`src/rtl/key_event_pkg.sv`:
```
// rtl/key_event_pkg.sv - shared state encoding, default timing and counter sizing for key_event
package key_event_pkg;

    localparam int LONG_CYC_DEF = 1000;
    localparam int GAP_CYC_DEF  = 200;
    localparam int REP_CYC_DEF  = 100;

    typedef enum logic [2:0] {
        ST_IDLE   = 3'd0,
        ST_PRESS1 = 3'd1,
        ST_WAIT2  = 3'd2,
        ST_PRESS2 = 3'd3,
        ST_LONG   = 3'd4
    } state_e;

    function automatic int cnt_width(input int a, input int b, input int c);
        int m;
        m = a;
        if (b > m) m = b;
        if (c > m) m = c;
        return $clog2(m) + 1;
    endfunction

endpackage

```
`src/rtl/key_event_edge.sv`:
```
// rtl/key_event_edge.sv - one-sample key delay with rise/fall detection
module edge_detect (
    input  logic clk,
    input  logic rst_n,
    input  logic key_in,
    output logic rise,
    output logic fall
);

    logic key_dly_q;
    logic key_dly_d;

    always_comb begin
        key_dly_d = key_in;
    end

    // Delay resets high so a key held through reset never looks like a fresh press.
    always_ff @(posedge clk or negedge rst_n) begin
        if (!rst_n) begin
            key_dly_q <= 1'b1;
        end else begin
            key_dly_q <= key_dly_d;
        end
    end

    assign rise = key_in & ~key_dly_q;
    assign fall = ~key_in & key_dly_q;

endmodule

```
`src/rtl/key_event.sv`:
```
// rtl/key_event.sv - key gesture decoder: short click, double click, long press with auto-repeat
module key_event
    import key_event_pkg::*;
#(
    parameter int LONG_CYC = LONG_CYC_DEF,
    parameter int GAP_CYC  = GAP_CYC_DEF,
    parameter int REP_CYC  = REP_CYC_DEF
) (
    input  logic clk,
    input  logic rst_n,
    input  logic key_in,
    output logic short_press,
    output logic double_click,
    output logic long_press,
    output logic repeat_pulse,
    output logic hold
);

    localparam int CW = cnt_width(LONG_CYC, GAP_CYC, REP_CYC);
    localparam logic [CW-1:0] LONG_LAST = CW'(LONG_CYC - 1);
    localparam logic [CW-1:0] GAP_LAST  = CW'(GAP_CYC - 1);
    localparam logic [CW-1:0] REP_LAST  = CW'(REP_CYC - 1);
    localparam logic [CW-1:0] CNT_ONE   = CW'(1);

    logic rise;
    logic fall;

    state_e        state_q, state_d;
    logic [CW-1:0] cnt_q, cnt_d;
    logic          short_q, short_d;
    logic          dbl_q, dbl_d;
    logic          long_q, long_d;
    logic          rep_q, rep_d;
    logic          hold_q, hold_d;

    edge_detect u_edge (
        .clk    (clk),
        .rst_n  (rst_n),
        .key_in (key_in),
        .rise   (rise),
        .fall   (fall)
    );

    always_comb begin
        state_d = state_q;
        cnt_d   = cnt_q;
        short_d = 1'b0;
        dbl_d   = 1'b0;
        long_d  = 1'b0;
        rep_d   = 1'b0;
        case (state_q)
            ST_IDLE: begin
                if (rise) begin
                    state_d = ST_PRESS1;
                    cnt_d   = CNT_ONE;
                end
            end
            // The key was high last sample here, so fall is exactly "key now low".
            ST_PRESS1: begin
                if (fall) begin
                    state_d = ST_WAIT2;
                    cnt_d   = CNT_ONE;
                end else if (cnt_q == LONG_LAST) begin
                    state_d = ST_LONG;
                    long_d  = 1'b1;
                    cnt_d   = '0;
                end else begin
                    cnt_d = cnt_q + CNT_ONE;
                end
            end
            ST_WAIT2: begin
                if (rise) begin
                    state_d = ST_PRESS2;
                    cnt_d   = '0;
                end else if (cnt_q == GAP_LAST) begin
                    state_d = ST_IDLE;
                    short_d = 1'b1;
                    cnt_d   = '0;
                end else begin
                    cnt_d = cnt_q + CNT_ONE;
                end
            end
            ST_PRESS2: begin
                if (fall) begin
                    state_d = ST_IDLE;
                    dbl_d   = 1'b1;
                end
            end
            ST_LONG: begin
                if (fall) begin
                    state_d = ST_IDLE;
                    cnt_d   = '0;
                end else if (cnt_q == REP_LAST) begin
                    rep_d = 1'b1;
                    cnt_d = '0;
                end else begin
                    cnt_d = cnt_q + CNT_ONE;
                end
            end
            default: begin
                state_d = ST_IDLE;
                cnt_d   = '0;
            end
        endcase
        hold_d = (state_d == ST_LONG);
    end

    always_ff @(posedge clk or negedge rst_n) begin
        if (!rst_n) begin
            state_q <= ST_IDLE;
            cnt_q   <= '0;
            short_q <= 1'b0;
            dbl_q   <= 1'b0;
            long_q  <= 1'b0;
            rep_q   <= 1'b0;
            hold_q  <= 1'b0;
        end else begin
            state_q <= state_d;
            cnt_q   <= cnt_d;
            short_q <= short_d;
            dbl_q   <= dbl_d;
            long_q  <= long_d;
            rep_q   <= rep_d;
            hold_q  <= hold_d;
        end
    end

    // The auto-repeat output cannot be called "repeat", which is a reserved word.
    assign short_press  = short_q;
    assign double_click = dbl_q;
    assign long_press   = long_q;
    assign repeat_pulse = rep_q;
    assign hold         = hold_q;

endmodule
```
`config.mk`:
```
export PLATFORM = asap7
export DESIGN_NAME = key_event
export DESIGN_NICKNAME = d
export VERILOG_FILES = /design/src/rtl/key_event_pkg.sv /design/src/rtl/key_event_edge.sv /design/src/rtl/key_event.sv
export SDC_FILE = /design/constraint.sdc
export NUM_CORES = 1
export LEC_CHECK = 0
export BUFFER_PORTS_ARGS = -buffer_cell BUFx2_ASAP7_75t_R
export CORE_MARGIN = 0.5
export CORE_UTILIZATION = 40
export CORNER = TC
export CTS_CLUSTER_SIZE = 28
export DETAILED_ROUTE_END_ITERATION = 16
export SLEW_MARGIN = 10
export SYNTH_ARGS = -nofsm -noshare
export SYNTH_HDL_FRONTEND = slang
export SYNTH_SLANG_ARGS = --single-unit
```
`constraint.sdc`:
```
# times in ps, capacitances in fF
create_clock -name clk -period 860 [get_ports clk]
set_input_delay 172 -clock clk [delete_from_list [all_inputs] [get_ports clk]]
set_output_delay 172 -clock clk [all_outputs]
set_load 10 [all_outputs]
```
`asap7_excerpts/config.mk`:
```
# From asap7/config.mk (excerpt)
# The design's config.mk overrides what is set with ?=.
export DONT_USE_CELLS          = *x1p*_ASAP7* *xp*_ASAP7*
export DONT_USE_CELLS          += SDF* ICG*
export IO_PLACER_H             ?= M4
export IO_PLACER_V             ?= M5
export MIN_ROUTING_LAYER       ?= M2
export MIN_CLK_ROUTING_LAYER   ?= M4
export MAX_ROUTING_LAYER       ?= M7
```
`asap7_excerpts/tech.lef`:
```
# From asap7/lef/asap7_tech_1x_201209.lef (excerpt)
LAYER M2
  TYPE ROUTING ;
  DIRECTION HORIZONTAL ;
  WIDTH 0.018 ;
  PITCH 0.045 0.036 ;
END M2
LAYER M3
  TYPE ROUTING ;
  DIRECTION VERTICAL ;
  PITCH 0.036 ;
  WIDTH 0.018 ;
END M3
LAYER M4
  TYPE ROUTING ;
  DIRECTION HORIZONTAL ;
  PITCH 0.048 ;
  WIDTH 0.024 ;
END M4
LAYER M5
  TYPE ROUTING ;
  DIRECTION VERTICAL ;
  PITCH 0.048 ;
  WIDTH 0.024 ;
END M5
LAYER M6
  TYPE ROUTING ;
  DIRECTION HORIZONTAL ;
  PITCH 0.064 ;
  WIDTH 0.032 ;
END M6
LAYER M7
  TYPE ROUTING ;
  DIRECTION VERTICAL ;
  PITCH 0.064 ;
  WIDTH 0.032 ;
  TYPE ROUTING ;
  DIRECTION VERTICAL ;
END M7
# From asap7/lef/asap7sc7p5t_28_R_1x_220121a.lef (excerpt)
SITE asap7sc7p5t
  CLASS CORE ;
  SIZE 0.054 BY 0.270 ;
END asap7sc7p5t
```
`asap7_excerpts/setRC.tcl`:
```
# From asap7/setRC.tcl (excerpt)
# Resistance in kohm and capacitance in fF, per um of wire. Final timing uses extracted values instead.
set_layer_rc -layer M2 -resistance 4.62311E-02 -capacitance 1.84542E-01
set_layer_rc -layer M3 -resistance 3.63251E-02 -capacitance 1.53955E-01
set_layer_rc -layer M4 -resistance 2.03083E-02 -capacitance 1.89434E-01
set_layer_rc -layer M5 -resistance 1.93005E-02 -capacitance 1.71593E-01
set_layer_rc -layer M6 -resistance 1.18619E-02 -capacitance 1.76146E-01
set_layer_rc -layer M7 -resistance 1.25311E-02 -capacitance 1.47030E-01
set_wire_rc -signal -resistance 3.23151E-02 -capacitance 1.73323E-01
set_wire_rc -clock -resistance 5.13971E-02 -capacitance 1.44549E-01
```
`asap7_excerpts/cells.lib`:
```
/* An excerpt, not the whole library; the values are those that the flow read. It holds, for a
   selection of cell families, the type with the most total area after synthesis of run 1. Some
   cells of the worst setup path after layout of run 1 are included. Some of that path's arcs have
   their delay table, in full. All files have the units and conditions of the first. Everything else
   is left out. */
/* asap7/lib/NLDM/asap7sc7p5t_AO_RVT_TT_nldm_211120.lib.gz */
library (asap7sc7p5t_AO_RVT_TT_nldm_211120) {
  delay_model : table_lookup;
  capacitive_load_unit (1,ff);
  leakage_power_unit : "1pW";
  time_unit : "1ps";
  voltage_unit : "1V";
  input_threshold_pct_fall : 50;
  input_threshold_pct_rise : 50;
  nom_temperature : 25;
  nom_voltage : 0.7;
  output_threshold_pct_fall : 50;
  output_threshold_pct_rise : 50;
  slew_lower_threshold_pct_fall : 10;
  slew_lower_threshold_pct_rise : 10;
  slew_upper_threshold_pct_fall : 90;
  slew_upper_threshold_pct_rise : 90;
  operating_conditions (PVT_0P7V_25C) {
    process : 1;
    temperature : 25;
    voltage : 0.7;
  }
  cell (AO21x1_ASAP7_75t_R) {
    area : 0.08748;
    leakage_power () {
      value : 121.333;
    }
    pin (Y) {
      direction : output;
      function : "(A1 * A2) + (B)";
      max_capacitance : 46.08;
    }
    pin (A1) {
      direction : input;
      capacitance : 0.556025;
    }
    pin (A2) {
      direction : input;
      capacitance : 0.57002;
    }
    pin (B) {
      direction : input;
      capacitance : 0.570737;
    }
  }
}
/* asap7/lib/NLDM/asap7sc7p5t_INVBUF_RVT_TT_nldm_220122.lib.gz */
library (asap7sc7p5t_INVBUF_RVT_TT_nldm_211120) {
  lu_table_template (delay_template_7x7_x1) {
    variable_1 : input_net_transition;
    variable_2 : total_output_net_capacitance;
  }
  cell (BUFx2_ASAP7_75t_R) {
    area : 0.0729;
    pin (Y) {
      direction : output;
      function : "A";
      max_capacitance : 92.16;
      timing () {
        related_pin : "A";
        timing_sense : positive_unate;
        timing_type : combinational;
        cell_rise (delay_template_7x7_x1) {
          index_1 ("5, 10, 20, 40, 80, 160, 320");
          index_2 ("1.44, 2.88, 5.76, 11.52, 23.04, 46.08, 92.16");
          values ( \
            "17.1391, 20.4947, 26.5415, 38.1179, 60.9729, 106.576, 197.685", \
            "18.9382, 22.2233, 28.3809, 39.8884, 62.7182, 108.327, 199.436", \
            "22.2077, 25.515, 31.5351, 43.0399, 65.9169, 111.526, 202.637", \
            "27.6291, 31.04, 37.1229, 48.6769, 71.4952, 117.088, 208.215", \
            "34.9755, 38.488, 44.615, 56.2311, 79.1033, 124.755, 215.846", \
            "44.65, 48.4698, 54.6971, 66.3408, 89.2373, 135.164, 226.117", \
            "56.8816, 61.3067, 67.9985, 79.7046, 102.412, 148.057, 239.265" \
          );
        }
      }
    }
    pin (A) {
      direction : input;
      capacitance : 0.534279;
    }
  }
  cell (INVx1_ASAP7_75t_R) {
    area : 0.04374;
    leakage_power () {
      value : 51.1588;
    }
    pin (Y) {
      direction : output;
      function : "!A";
      max_capacitance : 46.08;
      timing () {
        related_pin : "A";
        timing_sense : negative_unate;
        timing_type : combinational;
        cell_rise (delay_template_7x7_x1) {
          index_1 ("5, 10, 20, 40, 80, 160, 320");
          index_2 ("0.72, 1.44, 2.88, 5.76, 11.52, 23.04, 46.08");
          values ( \
            "6.90715, 9.84125, 15.5755, 26.9756, 49.6911, 95.0852, 185.841", \
            "8.69936, 11.6159, 17.3129, 28.738, 51.4415, 96.774, 187.526", \
            "11.5932, 15.2686, 21.1646, 32.4575, 55.0418, 100.506, 191.151", \
            "15.6899, 20.6986, 28.2361, 39.9619, 62.513, 107.798, 198.791", \
            "21.0838, 28.1233, 38.7407, 54.3196, 77.9532, 123.03, 213.516", \
            "28.5652, 38.3047, 53.061, 74.7708, 106.1, 154.007, 243.749", \
            "38.8422, 52.0426, 72.259, 102.852, 146.785, 210.057, 305.864" \
          );
        }
      }
    }
    pin (A) {
      direction : input;
      capacitance : 0.619928;
    }
  }
}
/* asap7/lib/NLDM/asap7sc7p5t_OA_RVT_TT_nldm_211120.lib.gz */
library (asap7sc7p5t_OA_RVT_TT_nldm_211120) {
  cell (OA211x2_ASAP7_75t_R) {
    area : 0.11664;
    leakage_power () {
      value : 158.446;
    }
    pin (Y) {
      direction : output;
      function : "(A1 * B * C) + (A2 * B * C)";
      max_capacitance : 92.16;
    }
    pin (A1) {
      direction : input;
      capacitance : 0.488092;
    }
    pin (A2) {
      direction : input;
      capacitance : 0.516908;
    }
    pin (B) {
      direction : input;
      capacitance : 0.393812;
    }
    pin (C) {
      direction : input;
      capacitance : 0.404454;
    }
  }
}
/* asap7/lib/NLDM/asap7sc7p5t_SEQ_RVT_TT_nldm_220123.lib */
library (asap7sc7p5t_SEQ_RVT_TT_nldm_220123) {
  cell (DFFASRHQNx1_ASAP7_75t_R) {
    area : 0.37908;
    leakage_power () {
      value : 288.555;
    }
    pin (QN) {
      direction : output;
      function : "IQN";
      max_capacitance : 46.08;
    }
    pin (CLK) {
      direction : input;
      capacitance : 0.462899;
    }
    pin (D) {
      direction : input;
      capacitance : 0.561679;
    }
    pin (RESETN) {
      direction : input;
      capacitance : 0.73979;
    }
    pin (SETN) {
      direction : input;
      capacitance : 1.07945;
    }
    ff (IQN,IQNN) {
      clear : "!SETN";
      clocked_on : "CLK";
      next_state : "!D";
      preset : "!RESETN";
    }
  }
}
/* asap7/lib/NLDM/asap7sc7p5t_SIMPLE_RVT_TT_nldm_211120.lib.gz */
library (asap7sc7p5t_SIMPLE_RVT_TT_nldm_211120) {
  cell (AND3x1_ASAP7_75t_R) {
    area : 0.08748;
    leakage_power () {
      value : 100.76;
    }
    pin (Y) {
      direction : output;
      function : "(A * B * C)";
      max_capacitance : 46.08;
    }
    pin (A) {
      direction : input;
      capacitance : 0.589755;
    }
    pin (B) {
      direction : input;
      capacitance : 0.553015;
    }
    pin (C) {
      direction : input;
      capacitance : 0.55229;
    }
  }
}
```
# After elaboration in Yosys (flattened, before gate mapping)
# Index checks and enable logic that the tools add are counted.
dict set report totals {
  ff_bits 20
  inputBits 3
  output_inout_bits 5
  word_cells 52
}
dict set report classes {
  add_sub_neg 1
  eq_ne 9
  n_mux 26
  bitwise_logic 5
  reduce_logical 3
}
# operator count
set ops {}
lappend ops {{$mux W11} 7}
lappend ops {{$pmux W11 S5} 1}
lappend ops {{$mux W3} 6}
lappend ops {{$pmux W3 S4} 1}
lappend ops {{$add A11 B1 Y11 const B} 1}
lappend ops {{$eq A11 B10 Y1 const B} 1}
lappend ops {{$eq A11 B7 Y1 const B} 1}
lappend ops {{$eq A11 B8 Y1 const B} 1}
lappend ops {{$mux W1} 11}
lappend ops {{$eq A3 B2 Y1 const B} 2}
lappend ops {{$eq A3 B3 Y1 const B} 2}
lappend ops {{$eq A3 B1 Y1 const B} 1}
lappend ops {{$logic_not A3 Y1} 1}
lappend ops {{$not A1 Y1} 3}
lappend ops {{$and A1 B1 Y1} 2}
lappend ops {{$ne A2 B2 Y1 const B} 1}
lappend ops {{$reduce_and A2 Y1} 1}
lappend ops {{$reduce_or A2 Y1} 1}

# Depth between registers and ports, before layout
# Gate-level depths: netlist of run 1.
dict set report logic_depth {
  depth_word 5
  ltp_mapped 7
  depth_no_buf 5
}

# Hierarchy
# From an unflattened synthesis of run 1, not the netlist that was laid out.
dict set report unflattened {
  cells_unflattened 117
  area_unflattened_um2 16.009
}
# module instances cells_per_inst area_each_um2 seq_area_each_um2
set by_module_without_submodules {}
lappend by_module_without_submodules {key_event 1 113 15.353 6.823}
lappend by_module_without_submodules {edge_detect 1 4 0.656 0.379}

# Worst setup path after synthesis of run 1
# OpenSTA, ideal clock, no wires.
dict set report synth_timing {
  path_kind {input -> register}
  start {in key_in}
  end {reg cnt_q[5]}
  setup_time_ps 8.5
  t_arrival_ps 341.6
  t_required_ps 851.5
  setup_slack_ps 509.9
  stages 5
  n_path_buf 0
  cell_sequence {NAND2x1 > AND3x1 > OA211x2 > OR4x2 > OA211x2}
}
dict set report synth_via {
  elab_chain_len 4
  elab_cells_between_ends 9
  cone_classes {eq/ne: 1; mux: 4; bitwise: 3; reduce/logical: 1}
}
# element line
set synth_lines {}
lappend synth_lines {{from (decl)} key_event.sv:11} ;# input logic key_in,
lappend synth_lines {{$not A1 Y1} key_event_edge.sv:27} ;# assign fall = ~key_in & key_dly_q;
lappend synth_lines {{$and A1 B1 Y1} key_event_edge.sv:27}
lappend synth_lines {{$mux W11, on equally long branches} {key_event.sv:90, key_event.sv:60}}
lappend synth_lines {{$pmux W11 S5} key_event.sv:51} ;# case (state_q)
lappend synth_lines {{to (signal assigned)} key_event.sv:119} ;# cnt_q <= cnt_d;
lappend synth_lines {{to (decl)} key_event.sv:29} ;# logic [CW-1:0] cnt_q, cnt_d;
# Parallel ways exist; a longest one is shown, timed or not.
# A chain may end at the register's enable or synchronous reset.

# Use of the excerpt's cells after synthesis of run 1
# lib_cell count total_area_um2
set synth_cell_usage {}
lappend synth_cell_usage {DFFASRHQNx1 19 7.203}
lappend synth_cell_usage {OA211x2 9 1.050}
lappend synth_cell_usage {INVx1 18 0.787}
lappend synth_cell_usage {AND3x1 7 0.612}
lappend synth_cell_usage {AO21x1 7 0.612}
lappend synth_cell_usage {BUFx2 4 0.292}
lappend synth_cell_usage {{types not in the excerpt (21)} 57 6.022}
lappend synth_cell_usage {total 121 16.577}

# Slew, load and delay along the final worst setup path of run 1
# Extracted parasitics: loads include the wires, and delays are computed at the effective capacitance, not at the whole load.
dict set report layout_launch {
  path_kind {register -> output}
  launch_clock_arrival_ps 47.0
}
# lib_cell arc edge_in_out input_wire_delay_ps input_slew_ps fanout load_cap_fF arc_delay_ps
set layout_path_arcs {}
lappend layout_path_arcs {DFFASRHQNx1 {CLK to QN} {rise to fall} 0.0 36.5 10 6.96 94.3}
lappend layout_path_arcs {INVx1 {A to Y} {fall to rise} 1.3 67.0 4 3.06 36.1}
lappend layout_path_arcs {BUFx2 {A to Y} {rise to rise} 0.2 42.9 1 10.12 45.9}
dict set report layout_path_end {
  t_arrival_ps 225.7
  t_required_ps 688.0
  setup_slack_ps 462.3
}

==> results by group, run 1 <==
Floorplanning
  • Initial Utilization: between 40% and 50%
  • I/O pin cnt: 8
  • Die ar.: around 55 um2
  • Core Rows: 23
  • Die span in y: 7.44 um
  • Die Wd: about 7.4 um
  • Core area: slightly below 40 um2

Cells and area
  • Non-filler cells, final: approximately 190
  • Commonest non-fill, non-tap cells in the layout: DFFASRHQNx1, TIEHIx1, INVx1
  • Area delta synth->final: 14.4%
  • Share of cells above drive strength 1: between 20 and 30%
  • Nets: 147
  • Ant diodes: 0
  • Core Util, Final: a little under half

Clock network
  • CTS Buf Count: 3
  • CTS Hold Bufs: 0
  • CTS tree: done
  • Clk buf depth: 2
  • Htree depth: 1
  • # clock sinks: 19
  • Clock latency at the later pin of the worst-skew pair: about 47 ps
  • CTS root buf: BUFx2
  • Post-CTS setup buffer count: 0
  • Post_cts resized: 0
  • CTS clk-pin slew, worst paths: about 37 ps

GRT
  • Global-route wire length before repair: ~470 um
  • GRT Resource Usage Total: ~6.7%
  • Number of global-route vias before repair: 1024
  • GRT Residual Overflow: 0
  • Largest net degree at the start of global routing: 20

Placement
  • Place WS: around 470 ps
  • Routability Congestion: ~0.53
  • Port bufs: 7
  • Dpl hpwl: roughly 210 um
  • Placed Instances: between 150 and 200

Power
  • Leakage: ~13 nW
  • Peak VDD IR: a little under 900 uV
  • P per Cell Area: 4090 nW/um2

Synth
  • Register area share after synthesis: 43.4%
  • Syn. warnings: 1
  • Synth cell types: 27
  • Cell Area, Synth: about 17 um2
  • Synthesized flop and latch total: 19
  • Mapped Cells: 121
  • Syn Area/Cell: between 0.1 and 0.15 um2

Status
  • Status: complete, no violations

Worst setup path
  • Worst Path Arrival: roughly 230 ps
  • Worst r2r path cells: 5
  • CP required: just under 700 ps
  • Crit path kind: flip-flop to output pin
  • Critical path fanouts, max: 10
  • CP startpoint kind: flip-flop
  • Critical Path End Type: output pin

Routing
  • Vias post-DR: 1145
  • Routed len/inst: 1.50 um
  • Drt total wl: about 280 um
  • DRC Markers: 0
  • Drt pass-1 iters: 2
  • Number of DRC markers in iteration 0: approximately 50
  • DR vias/cell: around 6
  • Detail Route Antenna Nets: 0

Timing
  • TNS Setup: 0 ps
  • RSZ-0062 raised after global routing: no
  • Pins Over Slew Limit: 0
  • Endpoints failing setup: 0
  • Final Skew: between 5 and 6 ps
  • Worst setup margin: ~460 ps
  • Min Tclk post-route: around 400 ps
  • Fin crit share: around 46%
  • Rel. slew slack: roughly 64%
  • Measured slew at the worst slew-check pin: between 100 and 150 ps
  • Fmax achieved: 2.51 GHz
  • Final Hold Vio Count: 0

Hold path
  • Min-delay worst type: flip-flop to flip-flop
  • Hold Path Cell Cnt: 2

Run
  • Max-cap violations: 0
## registers in the layout (all words and copies together), names as in the netlist
signal,count
repeat_pulse,1
state_q,3
u_edge.key_dly_q,1
long_press,1
cnt_q,11
double_click,1
short_press,1
## synthesized netlist by cell type (all sizes together)
| cell type | n | share of area [%] |
|---|---|---|
| AND2 | 5 | 2.6 |
| AND3 | 7 | 3.7 |
| AND4 | 1 | 0.62 |
| AND5 | 4 | 2.8 |
| AO21 | 7 | 3.7 |
| AOI21 | 1 | 0.70 |
| AOI211 | 1 | 1.1 |
| BUF | 7 | 4.0 |
| DFFASRHQN | 19 | 43 |
| INV | 18 | 4.7 |
| MAJ | 1 | 0.79 |
| NAND2 | 3 | 1.6 |
| NAND3 | 1 | 0.97 |
| NOR2 | 3 | 1.6 |
| OA21 | 4 | 2.5 |
| OA211 | 9 | 6.3 |
| OAI21 | 8 | 5.6 |
| OR2 | 8 | 4.4 |
| OR3 | 5 | 2.6 |
| OR4 | 4 | 2.6 |
| OR5 | 2 | 1.4 |
| TIEHI | 1 | 0.26 |
| XNOR2 | 2 | 1.9 |
## report_power, final
group	switching (mW)	internal [mW]	leakage [nW]	total [mW]
registers	0.00682	0.0219	2.83	0.0287
clock network	0.00860	0.00847	0.512	0.0171
logic	0.0152	0.0165	9.40	0.0317
## layer usage
layer	wire, um	track usage (%)
M7	0	0
M4	14	1.48
M2	113	15.5
M5	6	2.49
M6	0	0
M3	149	13.1
## through the flow
| stage | power (mW) | cell area, um2 | hold slack (ps) |
|---|---|---|---|
| floorplan | 0.0576 | 17.4 | 74.2 |
| global placement | 0.0605 | 18.5 | 78.6 |
| detailed placement | 0.0608 | 18.5 | 77.8 |
| CTS | 0.0773 | 19.0 | 76.6 |
| global route | 0.0803 | 19.0 | 79.6 |
| finish | 0.0775 | 19.0 | 76.3 |
## kinds of logic after synthesis
logic type	share of synthesized area, %
buffers and inverters	8.80
other	0.264
and+or+nand+nor	24.9
DFF	43.4
AOI/OAI and AO/OA	19.9
xor gates and xnor gates	1.93
adders and majority gates	0.792
## layout make-up
type / instances / area [um2]
Inverter: 18 / 0.787
Tap cell: 46 / 1.34
Multi-Input combinational cell: 76 / 7.87
Timing Repair Buffer: 7 / 0.510
Fill cell: 219 / 20.6
Sequential cell: 19 / 7.20
Tie cell: 19 / 0.831
Clock buffer: 4 / 0.423
## critical path: stages (launching register included)
cell	delay, ps
DFFASRHQNx1	94
INVx1	36
BUFx2	46
## final timing paths
check / end / slack [ps] / start
setup / recovery: hold / 462 / state_q[2]
hold / removal: cnt_q[3] / 76 / cnt_q[3]
setup reg to reg: cnt_q[9] / 538 / cnt_q[6]
hold reg to reg: cnt_q[3] / 76 / cnt_q[3]
max in group asynchronous: u_edge.key_dly_q / 686 / rst_n
min in group asynchronous: state_q[1] / 128 / rst_n
(Power assumes the default switching activity.)
==> run 2, diff against run 1 <==
- clock period: 860 -> 320 ps (I/O delays scaled with it)
==> run 2 against run 1 <==
  * Clock power rose by 98%
  * Worst setup slack lost 450 ps
  * Utilization is 1.9 points higher
  * Clock-buffer cell count stayed put
  * Die area did not move
  * Clock skew fell by 0.96 ps
  * Combinational power rose to 3.3 times the previous value
  * Flip-flop and latch count did not move
  * Sequential power increased by 140%
  * Power grew to 2.7 times the previous value
  * Critical path type is now flip-flop to flip-flop
  * Critical endpoint is now cnt_q[9]
  * Largest cell class unchanged
  * Largest power group unchanged
==> results by group, run 2 (synthesized netlist as in run 1, its figures left out) <==
Clock network
  • CTS Buf Count: 3 (unchanged)
  • Htree depth: 1 (unchanged)
  • CTS clk-pin slew, worst paths: 33 ps (-4 ps)
  • Post_cts resized: 0 (unchanged)
  • # clock sinks: 19 (unchanged)
  • CTS root buf: BUFx2
  • Post-CTS setup buffer count: 0 (unchanged)
  • CTS tree: done
  • Clock latency at the later pin of the worst-skew pair: 46 ps (-2 ps)
  • CTS Hold Bufs: 0 (unchanged)
  • Clk buf depth: 2 (unchanged)

Floorplanning
  • Die ar.: 55.3 um2 (unchanged)
  • Initial Utilization: 41.9% (unchanged)
  • Core area: 39.6 um2 (unchanged)
  • Core Rows: 23 (unchanged)
  • Die span in y: 7.44 um (unchanged)
  • Die Wd: 7.44 um (unchanged)
  • I/O pin cnt: 8 (unchanged)

Routing
  • Detail Route Antenna Nets: 0 (unchanged)
  • Vias post-DR: 1186 (+3.6%)
  • DR vias/cell: 5.96 (-1.6%)
  • Drt pass-1 iters: 3 (+1)
  • Number of DRC markers in iteration 0: 50 (-2.0%)
  • Routed len/inst: 1.41 um (-6.4%)
  • DRC Markers: 0 (unchanged)
  • Drt total wl: 280 um (-1.4%)

Worst setup path
  • R2R setup slack: 17 ps (-520 ps)
  • Critical path fanouts, max: 10 (unchanged)
  • Crit path kind: flip-flop to flip-flop
  • Worst R2R End: cnt_q[9]
  • CP startpoint kind: flip-flop
  • Crit Reg-Reg Startpoint: cnt_q[8]
  • CP required: 365 ps (-323 ps)
  • Worst Path Arrival: 348 ps (+123 ps)
  • Critical Path End Type: flip-flop
  • Worst r2r path cells: 5 (unchanged)

Timing
  • TNS Setup: 0 ps (unchanged)
  • Fmax achieved: roughly 3.3 GHz
  • Endpoints failing setup: 0 (unchanged)
  • Rel. slew slack: 63.6% (about the same)
  • RSZ-0062 raised after global routing: no
  • Final Skew: 4.05 ps (-0.959 ps)
  • Final Hold Vio Count: 0 (unchanged)
  • Measured slew at the worst slew-check pin: 116 ps (-0.0394 ps)
  • Pins Over Slew Limit: 0 (unchanged)
  • Fin crit share: a little over nine tenths
  • Min Tclk post-route: between 300 and 400 ps

Power
  • Net Sw Power: 82.5 uW (+170%)
  • P per Cell Area: 10500 nW/um2 (+160%)
  • Clock power share: 16.4% (-5.6 points)
  • Int Pwr: 125 uW (+170%)
  • Combinational group share of total power: 50.4% (+9.5 points)
  • Peak VDD IR: 2260 uV (+160%)
  • Sequential share of power: 33.2% (-3.8 points)
  • Leakage: 14.2 nW (+11%)
  • Switching Fraction: 39.8% (+0.23 points)

Cells and area
  • Max reg flops: 11 (unchanged)
  • Commonest non-fill, non-tap cells in the layout: DFFASRHQNx1, TIEHIx1, INVx1
  • Final instance area: 19.7 um2 (+3.9%)
  • Share of cells above drive strength 1: 33.3% (+4.7 points)
  • Most flop-heavy register: cnt_q
  • Nets: 157 (+6.8%)
  • Area delta synth->final: 18.9%
  • Largest regs: cnt_q: 11 flops, state_q: 3 flops
  • Ant diodes: 0 (unchanged)

Placement
  • Port bufs: 7 (unchanged)
  • Dpl hpwl: 212 um (-0.33%)
  • Routability Congestion: 0.483 (-9.2%)
  • Post-placement cell area: 19.4 um2 (+4.7%)

GRT
  • Number of global-route vias before repair: 1060 (+3.5%)
  • GRT Resource Usage Total: 6.58% (-0.077 points)
  • GRT Residual Overflow: 0 (unchanged)
  • Largest net degree at the start of global routing: 20 (unchanged)
  • Global-route wire length before repair: 465 um (-1.9%)

Hold path
  • Min-delay worst type: input port to flip-flop
  • Hold Path Cell Cnt: 1 (-1)
  • Worst hold path endpoint: u_edge.key_dly_q
  • HP Start: key_in

Run
  • Max-cap violations: 0 (unchanged)

Status
  • Status: complete, no violations
## run 2: cell count changes in the layout (fill, tap and decap cells not counted), sizes merged
cell / before / now
BUF: 11 / 21
## run 2: routing by layer
metal / wire [um] / part of all wire, % / GRT usage [%]
M6: 0 / 0 / 0
M7: 0 / 0 / 0
M2: 116 / 41 / 16.0
M5: 4 / 1.4 / 1.94
M3: 136 / 49 / 12.7
M4: 22 / 7.9 / 1.62
## run 2: area by class of cell
class | instances | area [um2]
Multi-Input combinational cell | 76 | 7.87
Sequential cell | 19 | 7.20
Timing Repair Buffer | 17 | 1.39
Inverter | 18 | 0.787
Tap cell | 46 | 1.34
Tie cell | 19 | 0.831
Fill cell | 219 | 19.9
Clock buffer | 4 | 0.292
## run 2: worst max path at each step
stage	startpoint	endpoint	slack (ps)	depth (start not counted)
final	cnt_q[8]	cnt_q[9]	17	5
after global routing	cnt_q[8]	cnt_q[9]	10	5
after CTS	cnt_q[8]	cnt_q[9]	18	5
after detailed placement	cnt_q[8]	cnt_q[6]	21	5
after global placement	cnt_q[8]	cnt_q[9]	23	5
after floorplan	cnt_q[7]	cnt_q[5]	34	6
## run 2: metrics by stage
stage          setup slack (ps)  hold WS, ps  instances  power [mW]  util, %
2_1_floorplan              33.8         37.3        139       0.155        -
3_3_place_gp               23.0         74.2        195       0.174     49.1
3_5_place_dp               21.0         74.5        195       0.174     49.1
4_1_cts                    17.6         18.7        199       0.208     49.8
5_1_grt                    10.4         16.8        199       0.215     49.8
6_report                   17.1         20.0        199       0.207     49.8
## run 2: power groups by stage
stage	Sequential [mW]	Clock [mW]	Combinational, mW
global placement	0.0702	0	0.103
detailed placement	0.0705	0	0.104
finish	0.0689	0.0339	0.105
global route	0.0692	0.0371	0.109
floorplan	0.0672	0	0.0877
CTS	0.0688	0.0349	0.104
## run 2: critical path, cell delays in order, from the launching register on
cell         delay (ps)
DFFASRHQNx1          83
OR4x1                51
OR4x1                40
OA21x2               26
OR4x2                55
OA211x2              47
